==> src/rtl/uart_tx_fifo.sv <==
// uart_tx_fifo: byte FIFO that launches queued bytes into uart_tx using tx_busy as back-pressure
module uart_tx_fifo #(
    parameter int DEPTH = 16
) (
    input  logic                     clk,
    input  logic                     rst_n,
    input  logic                     wr_en,
    input  logic [7:0]               wr_data,
    input  logic                     flush,
    output logic                     full,
    output logic                     empty,
    output logic [$clog2(DEPTH):0]   count,
    output logic                     overflow,
    output logic                     tx_start,
    output logic [7:0]               tx_data,
    input  logic                     tx_busy
);
    localparam int AW = $clog2(DEPTH);
    localparam int CW = AW + 1;
    typedef enum logic [1:0] {IDLE, WAIT_BUSY, WAIT_DONE} state_t;
    state_t state, state_d;
    logic [7:0] mem [DEPTH];
    logic [AW-1:0] wr_ptr, rd_ptr;
    logic push, pop;
    assign full  = count == CW'(DEPTH);
    assign empty = count == '0;
    assign pop   = state == IDLE && !empty && !tx_busy && !flush;
    assign push  = wr_en && !full && !flush;
    always_comb begin
        state_d = state;
        state_d = state == IDLE      ? (pop ? WAIT_BUSY : IDLE) :
                  state == WAIT_BUSY ? (tx_busy ? WAIT_DONE : WAIT_BUSY) :
                                       (tx_busy ? WAIT_DONE : IDLE);
    end
    always_ff @(posedge clk) begin
        if (push) mem[wr_ptr] <= wr_data;
    end
    always_ff @(posedge clk or negedge rst_n) begin
        if (!rst_n) begin
            state    <= IDLE;
            tx_start <= 1'b0;
            tx_data  <= 8'h00;
            overflow <= 1'b0;
            wr_ptr   <= '0;
            rd_ptr   <= '0;
            count    <= '0;
        end else begin
            state    <= state_d;
            tx_start <= pop;
            overflow <= wr_en && full && !flush;
            if (pop) tx_data <= mem[rd_ptr];
            if (flush) begin
                wr_ptr <= '0;
                rd_ptr <= '0;
                count  <= '0;
            end else begin
                if (push) wr_ptr <= wr_ptr + AW'(1);
                if (pop) rd_ptr <= rd_ptr + AW'(1);
                count <= count + CW'(push) - CW'(pop);
            end
        end
    end
endmodule

==> config.mk <==
export PLATFORM = ihp-sg13g2
export DESIGN_NAME = uart_tx_fifo
export DESIGN_NICKNAME = d
export VERILOG_FILES = /design/src/rtl/uart_tx_fifo.sv
export SDC_FILE = /design/constraint.sdc
export NUM_CORES = 1
export LEC_CHECK = 0
export ABC_CLOCK_PERIOD_IN_PS = 1600
export BUFFER_PORTS_ARGS = -buffer_cell sg13g2_buf_2
export CAP_MARGIN = 20
export CORE_ASPECT_RATIO = 0.9
export CORE_MARGIN = 20
export CORE_UTILIZATION = 50
export CTS_CLUSTER_DIAMETER = 40
export DETAILED_ROUTE_END_ITERATION = 12
export GPL_ROUTABILITY_DRIVEN = 0
export HOLD_SLACK_MARGIN = 0.15
export PLACE_DENSITY = 0.71
export SLEW_MARGIN = 20
export SYNTH_ARGS = -nofsm -noshare
export SYNTH_HDL_FRONTEND = slang
export SYNTH_SLANG_ARGS = --single-unit
==> constraint.sdc <==
create_clock -name clk -period 1.6 [get_ports clk]
set_input_delay 0.32 -clock clk [delete_from_list [all_inputs] [get_ports clk]]
set_output_delay 0.32 -clock clk [all_outputs]
set_load 0.005 [all_outputs]
======== After elaboration in Yosys (flattened, before gate mapping) ========
Memories as Yosys holds them, arrays and structs flattened. A register that Yosys moved wholly into a read port is not among the register bits.
Index checks and enable logic that the tools add are counted.
word-level totals
  word-level logic and storage cells ...... 41
  input bits .............................. 13
  bits in writable memories ............... 128
  memories kept ........................... 1
  register bits ........................... 17
  output and inout bits ................... 17
memory list
  memory  depth  bits a word  rd ports  clocked after memory_dff  wr ports  line  RTL
  mem     16     8            1         1                         1         22    logic [7:0] mem [DEPTH];
operators by class
  reduce and logical (&&, ||, !) cells .... 16
  $add $sub $neg .......................... 4
  multiplexer cells ....................... 12
  equality and inequality tests ........... 2
operators by type and width
  kind                                                                   count
  4-bit 2-to-1 mux                                                       4
  4-bit by 1-bit adder with 4-bit output, second input constant          2
  2-bit 2-to-1 mux                                                       4
  1-bit logical AND                                                      7
  5-bit by 1-bit adder with 5-bit output                                 1
  5-bit equality test, second input constant                             1
  1-bit zero test                                                        5
  5-bit zero test                                                        1
  5-bit 2-to-1 mux                                                       1
  5-bit by 1-bit subtractor with 5-bit output                            1
  2-bit nonzero test                                                     2
  1-bit 2-to-1 mux                                                       3
  2-bit by 1-bit equality test with 1-bit output, second input constant  1
  2-bit zero test                                                        1

======== Longest topological paths before layout ========
Gate-level depths: netlist (run 1).
  depth in word-level cells ............... 7
  mapped depth ............................ 6
  gate-level depth less buffers ........... 4

======== Worst setup path before layout (run 1) ========
OpenSTA, ideal clock, no wires.
  path type ............................... input port to flip-flop
  from .................................... in wr_en
  to ...................................... mem mem[14][0]
  setup time .............................. 0.122 ns
  cell stages on the path ................. 6
  required time ........................... 1.478 ns
  buffers on the path ..................... 2
  data arrival time ....................... 1.147 ns
  slack ................................... 0.330 ns
  cell sequence ........................... buf_1 -> nor2b_1 -> and3_1 -> and3_1 -> buf_8 -> mux2_1
on the way
  cells in the longest elaborated chain, start to end .. 4
ends and longest elaborated chain
  item                                    line  RTL
  from (decl)                             7     input logic wr_en,
  1-bit logical AND (2 in a row)          28    assign push = wr_en && !full && !flush;
  1-bit 2-to-1 mux                        36    if (push) mem[wr_ptr] <= wr_data;
  1-bit 2-to-1 mux (not written as such)  36
  to (decl)                               22
No other way between the ends.

======== Worst setup path in the final report (run 1) ========
  from .................................... in flush
  to ...................................... mem mem[10][4]
on the way
  cells in the longest elaborated chain, start to end .. 4
ends and longest elaborated chain
  item                                    line  RTL
  from (decl)                             9     input logic flush,
  1-bit zero test                         28
  1-bit logical AND                       28
  1-bit 2-to-1 mux                        36
  1-bit 2-to-1 mux (not written as such)  36
No other way between the ends.

==> results of run 1 <==
==> power by group through the flow <==
stage	registers (mW)	logic [mW]	clock network [mW]
detailed placement	6.03	1.46	0
floorplan	5.95	1.17	0
global route	6.02	1.59	4.49
CTS	5.99	1.48	4.31
finish	5.99	1.47	4.26
global placement	6.01	1.43	0
==> flip-flops by register name, indices dropped and copies added (netlist names) <==
name      cells
mem         128
overflow      1
state         2
rd_ptr        4
count         5
wr_ptr        4
tx_data       8
tx_start      1
==> metal layers <==
layer / up-vias / track usage / wire [um]
Metal1: 2315 / - / -
Metal2: 2028 / 0.188 / 12200
Metal3: 65 / 0.127 / 10700
Metal4: 0 / 0 / 452
Metal5: - / 0 / 0
==> final cells by class <==
type | count | area, um^2 | share of cell area
clock buffer | 49 | 1500 | 0.0940
clock inverter | 7 | 38.1 | 0.00238
inverter | 11 | 59.9 | 0.00374
multi-input combinational | 281 | 5080 | 0.318
sequential | 153 | 7500 | 0.468
tie | 128 | 929 | 0.0580
timing repair buffer | 100 | 893 | 0.0558
==> synth_stat cells (2+ instances only) <==
library cell,number
sg13g2_mux4_1,35
sg13g2_xnor2_1,4
sg13g2_o21ai_1,7
sg13g2_or3_1,2
sg13g2_mux2_1,156
sg13g2_and3_1,6
sg13g2_nor2b_1,3
sg13g2_a21o_1,4
sg13g2_buf_16,2
sg13g2_buf_1,27
sg13g2_a21oi_2,3
sg13g2_buf_8,7
sg13g2_dfrbpq_1,153
sg13g2_or4_1,2
sg13g2_buf_2,6
sg13g2_buf_4,11
sg13g2_a221oi_1,3
sg13g2_inv_1,11
sg13g2_nor2_1,16
sg13g2_nand2_1,3
sg13g2_nor3_1,5
sg13g2_nand3_1,16
sg13g2_a21oi_1,8
==> timing repair <==
item / CTS / global route
gates resized for setup: 0 / 2
setup endpoints to repair: 0 / 14
hold buffers: 2 / 0
endpoints found under the hold margin: 2 / 0
==> metrics by stage <==
stage / util / cell area, um^2
global placement: 0.557 / 14400
CTS: 0.617 / 16000
global route: 0.618 / 16000
detailed placement: 0.557 / 14400
finish: 0.618 / 16000
floorplan: - / 14200
==> how the worst max path moves through the flow <==
stage / end / slack (ns) / depth (start not counted)
final: mem[10][4] / 0.10 / 6
after global routing: empty / 0.006 / 4
after CTS: full / 0.05 / 4
after detailed placement: mem[1][7] / 0.06 / 6
after global placement: mem[1][7] / 0.07 / 6
after floorplan: mem[14][0] / 0.33 / 6
==> logic make-up after synthesis <==
kind of cell / count (synthesis) / synth area share
other cells: 1 / 0.000545
compound gates: 26 / 0.0214
mux: 191 / 0.313
xor+xnor: 4 / 0.00436
simple gates: 60 / 0.0428
flops: 153 / 0.563
buf+inv: 64 / 0.0545
==> metrics.log, run 1 <==
[metrics] startpoint of the worst register-to-register path: count[0]
[metrics] Cell Count, Final, Fillers Out: between 700 and 800
[metrics] post-CTS repair timing setup buffer count: 0
[metrics] final hold vios: 0
[metrics] final worst path period need: about 1.5 ns
[metrics] Chip Width: 212 um
[metrics] upper clock frequency limit: ~670 MHz
[metrics] maximum net fanout on the critical path: 8
[metrics] drt wl/cell: 32.0 um
[metrics] clock input transition at the sequential cells of the worst setup and hold paths: approximately 0.03 ns
[metrics] total global routing track utilization: 0.0774
[metrics] critical path launch point type: input pin
[metrics] data arrival time of the worst path: 1.74 ns
[metrics] number of fill cells in the layout: 1198
[metrics] P_sw: 2.10 mW
[metrics] clock power share: 0.364
[metrics] worst endpoint required time: 1.85 ns
[metrics] Cell Count Post-Placement: 671
[metrics] Total Die Area: 0.0413 mm^2
[metrics] pre-CTS WS: 0.0612 ns
[metrics] syn_area_per_cell: 26.7 um^2
[metrics] wirelength, routed: 23300 um
[metrics] core box area: 0.0259 mm^2
[metrics] kind of cell adding the most delay to the critical path: simple AND/OR/NAND/NOR gates
[metrics] initial antenna violation count: 0
[metrics] max-slew violations: 0
[metrics] total power divided by cell area: 732 mW/mm^2
[metrics] Tightest Hold Check Type: in -> async
[metrics] count of input and output buffers: 29
[metrics] via count of the first global-routing pass: 4789
[metrics] synthesized netlist cell count: around 500
[metrics] post-layout total power: 11.7 mW
[metrics] share of Yosys cell area claimed by the top area cell type: 0.563
[metrics] global-route wire length before repair: 35700 um
[metrics] kind of capture point of the worst setup path: flop
[metrics] worst slew margin relative to its limit: 0.868
[metrics] internal cell power: roughly 9.6 mW
[metrics] leading cell types in the layout, fill and taps excluded: sg13g2_mux2_1 (156), sg13g2_dfrbpq_1 (153), sg13g2_tiehi (128), sg13g2_buf_1 (54), sg13g2_buf_2 (38)
[metrics] worst-case clock skew: approximately 0.0070 ns
[metrics] leftover overflow at the end of global routing: 0
[metrics] maximum number of pins on one net before global-route repair: 17
[metrics] share of final-layout standard cells stronger than drive strength 1: 0.134
[metrics] worst setup slack for register-to-register paths: 0.18 ns
[metrics] H-Tree Depth: 5
[metrics] # Max-Cap Violations: 0
[metrics] Die Span Y: 195 um
[metrics] synth top area cells: sg13g2_dfrbpq_1 (56%), sg13g2_mux2_1 (21%), sg13g2_mux4_1 (10%)
[metrics] final setup violation count: 0
[metrics] clock latency reported for the late side of the worst-skew pair: 0.37 ns
[metrics] mapped cell area: 0.0133 mm^2
[metrics] slack of the critical path: around 0.10 ns
[metrics] Layout area overhead: 20.3%
[metrics] most common cell after layout, fill and taps aside: sg13g2_mux2_1
[metrics] reg2reg path depth: 6
[metrics] via count of the routed design: 4408
[metrics] Clock Tree Root: sg13g2_buf_8
[metrics] final-layout setup total negative slack: 0 ns
[metrics] measured slew at the worst slew-check pin: between 0.3 and 0.4 ns
[metrics] Vias per Instance: around 6.0
[metrics] Top Ports: 30
[metrics] DRT antenna net count: 0
[metrics] number of clock sinks: 153
[metrics] tap cells: 0
[metrics] total of warnings raised by yosys: 1
[metrics] leading area contributor after synthesis: sg13g2_dfrbpq_1
[metrics] starting utilization of the core area: 0.514
[metrics] final worst-path cycle share: 0.935
[metrics] sequential share of power: 0.511
[metrics] endpoint of the worst-slack reg-to-reg timing path: mem[11][7]
[metrics] final routed DRC violation total: 0
[metrics] detailed placer's ending HPWL: 16700 um
[metrics] worst-case vdd ir drop: between 9000 and 10000 uV
[metrics] result of the run: finished, violations left
[metrics] drt first-iter violations: 197
[metrics] crit path cell chain: dlygate4sd3_1 > buf_2 > nand2b_1 > nor3_1 > and3_1 > mux2_1
[metrics] switching power share of the total: 0.179
[metrics] number of distinct standard cells referenced by the synthesized netlist: 32
[metrics] Crit Path Category: in -> reg
[metrics] nets@finish: between 700 and 800
[metrics] critical path launch point: flush
[metrics] part of the Yosys area used for sequential elements: 0.563
[metrics] Max stage delay on crit path: between 0.3 and 0.4 ns
[metrics] TritonCTS clock tree: done
[metrics] share of power burned in combinational logic: 0.125
[metrics] cts bufs inserted: 49
[metrics] Diodes inserted: 0
[metrics] P_leak: 740 nW
[metrics] violations in the final reports: fanout limit
[metrics] cell row count: 40
[metrics] Post-synth top flop: sg13g2_dfrbpq_1
[metrics] cell with the largest stage delay on the worst path: sg13g2_dlygate4sd3_1
[metrics] number of synthesized register bits: about 150
[metrics] Worst Hold Margin: ~0.17 ns
[metrics] Pre-Repair DR Iteration Count: 4
[metrics] max-fanout violation count: 1
[metrics] WP buf/inv: 2
[metrics] RSZ-0062 raised after global routing: false
[metrics] Max Buffers Root-to-Sink: 3
Note: power is estimated with default switching activity, not from simulation.
==> run 2: changes to the inputs <==
CORE_ASPECT_RATIO = default   (was 0.9)
PLACE_DENSITY = 0.76   (was 0.71)
==> run 2 against run 1 <==
Net effect:
- the run still ends with fanout limit unresolved
- combinational power grew 5%
- hold slack gained 0.0015 ns
- critical path type is now reg -> reg
- highest routed layer is now Metal5
- die area is essentially flat
- global-route usage shrank 0.071 points
- via count grew 1.9%
- non-clock buffer count grew 2
- critical endpoint is now mem[6][1]
- largest cell class unchanged
- clock skew grew 0.0037 ns
- critical path depth is the same
==> metrics.log, run 2 (synthesized netlist as in run 1, its figures left out) <==
[metrics] total routed wire length on the Metal2 layer: 12000 um (was 12200 um)
[metrics] flip-flop count of the largest register, all copies and words added: 128 (unchanged)
[metrics] Pre-Repair DR Iteration Count: 4 (unchanged)
[metrics] final worst-path cycle share: 0.926 (was 0.935)
[metrics] measured slew at the worst slew-check pin: 0.333 ns (was 0.330 ns)
[metrics] Metal3 Wirelength: 10500 um (was 10700 um)
[metrics] upper clock frequency limit: 675 MHz (was 669 MHz)
[metrics] global-route wire length before repair: 35500 um (was 35700 um)
[metrics] max-fanout violation count: 1 (unchanged)
[metrics] count of input and output buffers: 29 (unchanged)
[metrics] DRT antenna net count: 0 (unchanged)
[metrics] share of final-layout standard cells stronger than drive strength 1: 0.140 (was 0.134)
[metrics] via count of the routed design: 4490 (was 4408)
[metrics] nets@finish: 739 (was 737)
[metrics] P_leak: 737 nW (was 740 nW)
[metrics] final setup violation count: 0 (unchanged)
[metrics] critical path launch point: count[2] (was flush)
[metrics] cell row count: 42 (was 40)
[metrics] number of fill cells in the layout: 1195 (was 1198)
[metrics] final-layout setup total negative slack: 0 ns (unchanged)
[metrics] via count of the first global-routing pass: 4792 (was 4789)
[metrics] cts bufs inserted: 49 (unchanged)
[metrics] Layout area overhead: 20.2% (was 20.3%)
[metrics] total power divided by cell area: 739 mW/mm^2 (was 732 mW/mm^2)
[metrics] final routed DRC violation total: 0 (unchanged)
[metrics] result of the run: finished, violations left (unchanged)
[metrics] wirelength, routed: 23300 um (about the same)
[metrics] max-slew violations: 0 (unchanged)
[metrics] Max Buffers Root-to-Sink: 3 (unchanged)
[metrics] Crit Path Category: reg -> reg (was in -> reg)
[metrics] core occupancy in the finished layout: 0.619 (was 0.618)
[metrics] Top Ports: 30 (unchanged)
[metrics] leftover overflow at the end of global routing: 0 (unchanged)
[metrics] TritonCTS clock tree: done (unchanged)
[metrics] H-Tree Depth: 5 (unchanged)
[metrics] wire length on Metal4: 830 um (was 452 um)
[metrics] number of clock sinks: 153 (unchanged)
[metrics] largest register by flop count: mem (unchanged)
[metrics] worst-case vdd ir drop: 6170 uV (was 9360 uV)
[metrics] detailed placer's ending HPWL: 16600 um (was 16700 um)
[metrics] critical path launch point type: flop (was input pin)
[metrics] # Max-Cap Violations: 0 (unchanged)
[metrics] worst endpoint required time: 1.84 ns (was 1.85 ns)
[metrics] clock latency reported for the late side of the worst-skew pair: 0.37 ns (about the same)
[metrics] Vias per Instance: 6.14 (was 6.05)
[metrics] tap cells: 0 (unchanged)
[metrics] Clock Tree Root: sg13g2_buf_8 (unchanged)
[metrics] Diodes inserted: 0 (unchanged)
[metrics] drt first-iter violations: 204 (was 197)
[metrics] core box area: 0.0258 mm^2 (was 0.0259 mm^2)
[metrics] pre-CTS WS: 0.0865 ns (was 0.0612 ns)
[metrics] worst-case clock skew: 0.0107 ns (was 0.00701 ns)
[metrics] maximum number of pins on one net before global-route repair: 17 (unchanged)
[metrics] final worst path period need: 1.48 ns (was 1.50 ns)
[metrics] leading cell types in the layout, fill and taps excluded: sg13g2_mux2_1 (156), sg13g2_dfrbpq_1 (153), sg13g2_tiehi (128), sg13g2_buf_1 (52), sg13g2_buf_2 (43) (was sg13g2_mux2_1 (156), sg13g2_dfrbpq_1 (153), sg13g2_tiehi (128), sg13g2_buf_1 (54), sg13g2_buf_2 (38))
[metrics] Total Die Area: 0.0413 mm^2 (about the same)
[metrics] final hold vios: 0 (unchanged)
[metrics] data arrival time of the worst path: 1.72 ns (was 1.74 ns)
[metrics] Tightest Hold Check Type: in -> reg (was in -> async)
[metrics] RSZ-0062 raised after global routing: false (unchanged)
[metrics] slack of the critical path: 0.118 ns (was 0.104 ns)
[metrics] maximum net fanout on the critical path: 8 (unchanged)
[metrics] Chip Width: 203 um (was 212 um)
[metrics] startpoint of the worst register-to-register path: count[2] (was count[0])
[metrics] Die Span Y: 203 um (was 195 um)
[metrics] total global routing track utilization: 0.0767 (was 0.0774)
[metrics] drt wl/cell: 31.9 um (was 32.0 um)
[metrics] violations in the final reports: fanout limit (unchanged)
[metrics] most common cell after layout, fill and taps aside: sg13g2_mux2_1 (unchanged)
[metrics] registers with the most flip-flops: mem: 128 flops, tx_data: 8 flops, count: 5 flops (unchanged)
[metrics] clock input transition at the sequential cells of the worst setup and hold paths: 0.03 ns (about the same)
[metrics] hold_sp: wr_data[1]
[metrics] initial antenna violation count: 0 (unchanged)
[metrics] starting utilization of the core area: 0.515 (was 0.514)
[metrics] worst slew margin relative to its limit: 0.867 (was 0.868)
[metrics] kind of capture point of the worst setup path: flop (unchanged)
[metrics] worst setup slack for register-to-register paths: 0.12 ns (was 0.18 ns)
[run 2: cell count changes in the layout (fill, tap and decap cells not counted), sizes merged]
| cell | before | now |
|---|---|---|
| dlygate4sd3 | 2 | 1 |
| buf | 147 | 150 |
[run 2: worst paths after layout]
kind                               to  cells after the start
setup / recovery            mem[6][1]                      6
hold / removal              mem[5][1]                      2
min in group asynchronous  tx_data[1]                      1
max in group asynchronous  tx_data[4]                      2
setup reg to reg            mem[6][1]                      6
hold reg to reg            tx_data[3]                      1
[run 2: worst max-delay path, stage by stage (launching register included)]
cell and delay [ns]:
sg13g2_dfrbpq_1 0.25, sg13g2_nor4_2 0.08, sg13g2_buf_2 0.12, sg13g2_a21oi_2 0.16, sg13g2_buf_1 0.14, sg13g2_and3_1 0.36
sg13g2_mux2_1 0.25
[run 2: per-layer routing]
metal	vias up	track usage	share of wire
Metal1	2306	-	-
Metal2	2086	0.189	0.51
Metal3	96	0.124	0.45
Metal4	2	0	0.036
Metal5	-	0	0.0018
[run 2: layout make-up]
type / count / area [um^2] / share of cell area
Clock buffer: 49 / 1500 / 0.0941
Clock inverter: 7 / 38.1 / 0.00238
Inverter: 11 / 59.9 / 0.00374
Multi-Input combinational cell: 281 / 5080 / 0.317
Sequential cell: 153 / 7500 / 0.469
Tie cell: 128 / 929 / 0.0581
Timing Repair Buffer: 102 / 889 / 0.0556
[run 2: what timing repair did]
action                                  4_1_cts  5_1_grt
gates resized for setup                       0        1
hold buffers                                  1        0
endpoints found under the setup margin        0       27
hold endpoints to repair                      1        0
setup buffers                                 0        5
[run 2: report_power, final]
| part | switching (mW) | internal, mW | total, mW |
|---|---|---|---|
| registers | 0.180 | 5.78 | 5.96 |
| clock network | 1.33 | 2.97 | 4.31 |
| logic | 0.639 | 0.904 | 1.54 |
[run 2: metrics by stage]
step | hold WS, ns | power, mW | cell area (um^2) | cells
2_1_floorplan | 0.298 | 7.11 | 14200 | 626
3_3_place_gp | 0.308 | 7.46 | 14400 | 669
3_5_place_dp | 0.309 | 7.50 | 14400 | 669
4_1_cts | 0.156 | 11.8 | 16000 | 726
5_1_grt | 0.152 | 12.2 | 16000 | 731
6_report | 0.170 | 11.8 | 16000 | 731
==> run 3: changes to the inputs <==
--- a/config.mk
+++ b/config.mk
@@ -16,4 +16,5 @@
 export HOLD_SLACK_MARGIN = 0.15
 export PLACE_DENSITY = 0.76
+export SETUP_SLACK_MARGIN = 0.3
 export SLEW_MARGIN = 20
 export SYNTH_ARGS = -nofsm -noshare
==> constraint.sdc (replaced) <==
create_clock -name clk -period 1.6 [get_ports clk]
set_input_delay 0.32 -clock clk [delete_from_list [all_inputs] [get_ports clk]]
set_output_delay 0.32 -clock clk [all_outputs]
set_load 0.05 [all_outputs]
==> run 3 against run 2 <==
Net effect:
- maximum frequency grew 9.8%
- die area did not move
- clock skew down 0.0034 ns
- non-clock buffer count increased by 16
- critical endpoint is now full
- largest power group unchanged
- highest routed layer is now Metal4
- cell count up 2.2%
- the run still ends with fanout limit unresolved
- sequential share of layout area decreased by 0.75 points
==> metrics.log, run 3 (synthesized netlist as in run 1, its figures left out) <==
[metrics] result of the run: finished, violations left (unchanged)
[metrics] violations in the final reports: fanout limit (unchanged)
[metrics] largest register by flop count: mem (unchanged)
[metrics] tap cells: 0 (unchanged)
[metrics] wirelength, routed: 23500 um (was 23300 um)
[metrics] H-Tree Depth: 5 (unchanged)
[metrics] startpoint of the worst register-to-register path: count[1] (was count[2])
[metrics] number of fill cells in the layout: 1147 (was 1195)
[metrics] Chip Width: 203 um (unchanged)
[metrics] worst setup slack for register-to-register paths: 0.31 ns (was 0.12 ns)
[metrics] final worst path period need: 1.35 ns (was 1.48 ns)
[metrics] Vias per Instance: 6.14 (about the same)
[metrics] leftover overflow at the end of global routing: 0 (unchanged)
[metrics] worst min-delay path endpoint: mem[7][1] (was mem[5][1])
[metrics] max-slew violations: 0 (unchanged)
[metrics] Cell Count Post-Placement: 675 (was 669)
[metrics] measured slew at the worst slew-check pin: 0.340 ns (was 0.333 ns)
[metrics] total routed wire length on the Metal2 layer: 13000 um (was 12000 um)
[metrics] maximum number of pins on one net before global-route repair: 17 (unchanged)
[metrics] drt first-iter violations: 296 (was 204)
[metrics] flip-flop count of the largest register, all copies and words added: 128 (unchanged)
[metrics] Layout area overhead: 22.3% (was 20.2%)
[metrics] cts bufs inserted: 49 (unchanged)
[metrics] Tightest Hold Check Type: in -> reg (unchanged)
[metrics] post-place instance area: 0.0144 mm^2 (about the same)
[metrics] Top Ports: 30 (unchanged)
[metrics] Final Instance Area: 0.0163 mm^2 (was 0.0160 mm^2)
[metrics] registers with the most flip-flops: mem: 128 flops, tx_data: 8 flops, count: 5 flops (unchanged)
[metrics] via count of the routed design: 4590 (was 4490)
[metrics] Crit Path Category: reg -> out (was reg -> reg)
[metrics] Total Die Area: 0.0413 mm^2 (unchanged)
[metrics] worst endpoint required time: 1.28 ns (was 1.84 ns)
[metrics] clock latency reported for the late side of the worst-skew pair: 0.37 ns (about the same)
[metrics] total global routing track utilization: 0.0768 (was 0.0767)
[metrics] Die Span Y: 203 um (unchanged)
[metrics] detailed placer's ending HPWL: 17100 um (was 16600 um)
[metrics] hold path depth: 2 (unchanged)
[metrics] starting utilization of the core area: 0.515 (unchanged)
[metrics] worst-case vdd ir drop: 8930 uV (was 6170 uV)
[metrics] kind of capture point of the worst setup path: output pin (was flop)
[metrics] final-layout setup total negative slack: 0 ns (unchanged)
[metrics] clock input transition at the sequential cells of the worst setup and hold paths: 0.03 ns (about the same)
[metrics] drt wl/cell: 31.4 um (was 31.9 um)
[metrics] number of clock sinks: 153 (unchanged)
[metrics] share of final-layout standard cells stronger than drive strength 1: 0.178 (was 0.140)
[metrics] post-layout total power: 12.1 mW (was 11.8 mW)
[metrics] final routed DRC violation total: 0 (unchanged)
[metrics] nets@finish: 755 (was 739)
[metrics] RSZ-0062 raised after global routing: true (was false)
[metrics] total power divided by cell area: 745 mW/mm^2 (was 739 mW/mm^2)
[metrics] upper clock frequency limit: 741 MHz (was 675 MHz)
[metrics] Metal3 Wirelength: 9970 um (was 10500 um)
[metrics] TritonCTS clock tree: done (unchanged)
[metrics] final worst-path cycle share: 0.844 (was 0.926)
[metrics] leading cell types in the layout, fill and taps excluded: sg13g2_mux2_1 (156), sg13g2_dfrbpq_1 (148), sg13g2_tiehi (128), sg13g2_buf_2 (56), sg13g2_buf_1 (44) (was sg13g2_mux2_1 (156), sg13g2_dfrbpq_1 (153), sg13g2_tiehi (128), sg13g2_buf_1 (52), sg13g2_buf_2 (43))
[metrics] Max Buffers Root-to-Sink: 3 (unchanged)
[metrics] core box area: 0.0258 mm^2 (unchanged)
[metrics] worst slew margin relative to its limit: 0.865 (was 0.867)
[metrics] worst-case clock skew: 0.00733 ns (was 0.0107 ns)
[metrics] final hold vios: 0 (unchanged)
[metrics] via count of the first global-routing pass: 4907 (was 4792)
[metrics] endpoint of the worst-slack reg-to-reg timing path: count[2] (was mem[6][1])
[metrics] DRT antenna net count: 0 (unchanged)
[metrics] cell row count: 42 (unchanged)
[metrics] max-fanout violation count: 1 (unchanged)
[metrics] # Max-Cap Violations: 0 (unchanged)
[metrics] initial antenna violation count: 0 (unchanged)
[metrics] Pre-Repair DR Iteration Count: 4 (unchanged)
[metrics] reg2reg path depth: 7 (was 6)
[metrics] final setup violation count: 0 (unchanged)
[metrics] P_leak: 728 nW (was 737 nW)
[metrics] global-route wire length before repair: 36000 um (was 35500 um)
[metrics] Clock Tree Root: sg13g2_buf_8 (unchanged)
[metrics] wire length on Metal4: 504 um (was 830 um)
[metrics] hold_sp: wr_data[1] (unchanged)
[metrics] data arrival time of the worst path: 1.03 ns (was 1.72 ns)
[metrics] count of input and output buffers: 29 (unchanged)
[metrics] Diodes inserted: 0 (unchanged)
[metrics] Cell Count, Final, Fillers Out: 747 (was 731)
[metrics] critical path launch point type: flop (unchanged)
[metrics] most common cell after layout, fill and taps aside: sg13g2_mux2_1 (unchanged)
[metrics] maximum net fanout on the critical path: 3 (was 8)
run 3: cell count changes in the layout (fill, tap and decap cells not counted), moves of 4 or more:
cell	previous run	this run
sg13g2_buf_2	43	56
sg13g2_buf_1	52	44
sg13g2_buf_4	4	9
sg13g2_dfrbpq_1	153	148
sg13g2_dfrbpq_2	0	5
sg13g2_buf_8	35	39
run 3: power by group:
part | switching [mW] | total [mW] | internal [mW]
combinational | 0.918 | 1.88 | 0.963
sequential | 0.178 | 5.97 | 5.79
clock | 1.30 | 4.27 | 2.97
total | 2.39 | 12.1 | 9.73
run 3: area by class of cell:
cell class              instances  area [um^2]  share of cell area
clock inverters                 7         38.1             0.00234
multi-input cells             281         5080               0.312
clock buffers                  49         1500              0.0924
flip-flops and latches        153         7500               0.461
inverters                      11         63.5             0.00390
tie cells                     128          929              0.0571
repair buffers                118         1150              0.0706
run 3: routing by layer:
layer	share of wire	global-route usage	vias up
Metal5	0	0	-
Metal4	0.021	0.000639	0
Metal3	0.42	0.121	98
Metal2	0.55	0.194	2141
Metal1	-	-	2351
run 3: worst max path at each step:
stage	startpoint	to	slack (ns)	depth (start not counted)
floorplan	count[1]	empty	0.28	4
global placement	flush	tx_data[7]	0.12	6
detailed placement	flush	tx_data[7]	0.08	6
CTS	count[1]	full	0.22	4
global route	count[1]	full	0.18	4
finish	count[1]	full	0.25	4
run 3: per-stage QoR:
step | util | setup slack (ns) | hold WS, ns
finish | 0.630 | 0.250 | 0.178
detailed placement | 0.557 | 0.0818 | 0.310
CTS | 0.624 | 0.218 | 0.159
global route | 0.630 | 0.183 | 0.154
global placement | 0.557 | 0.120 | 0.308
floorplan | - | 0.281 | 0.298
run 3: worst max-delay path, cell delays in order (launching register included):
cell             delay, ns
sg13g2_dfrbpq_2       0.19
sg13g2_buf_8          0.07
sg13g2_or4_1          0.20
sg13g2_nor2_2         0.09
sg13g2_buf_8          0.10
run 3: repair_timing:
item,CTS,global route
gates resized for setup,31,27
hold endpoints to repair,3,0
hold buffers,3,0
setup buffers,8,5
setup endpoints to repair,139,141
pin swaps,3,1
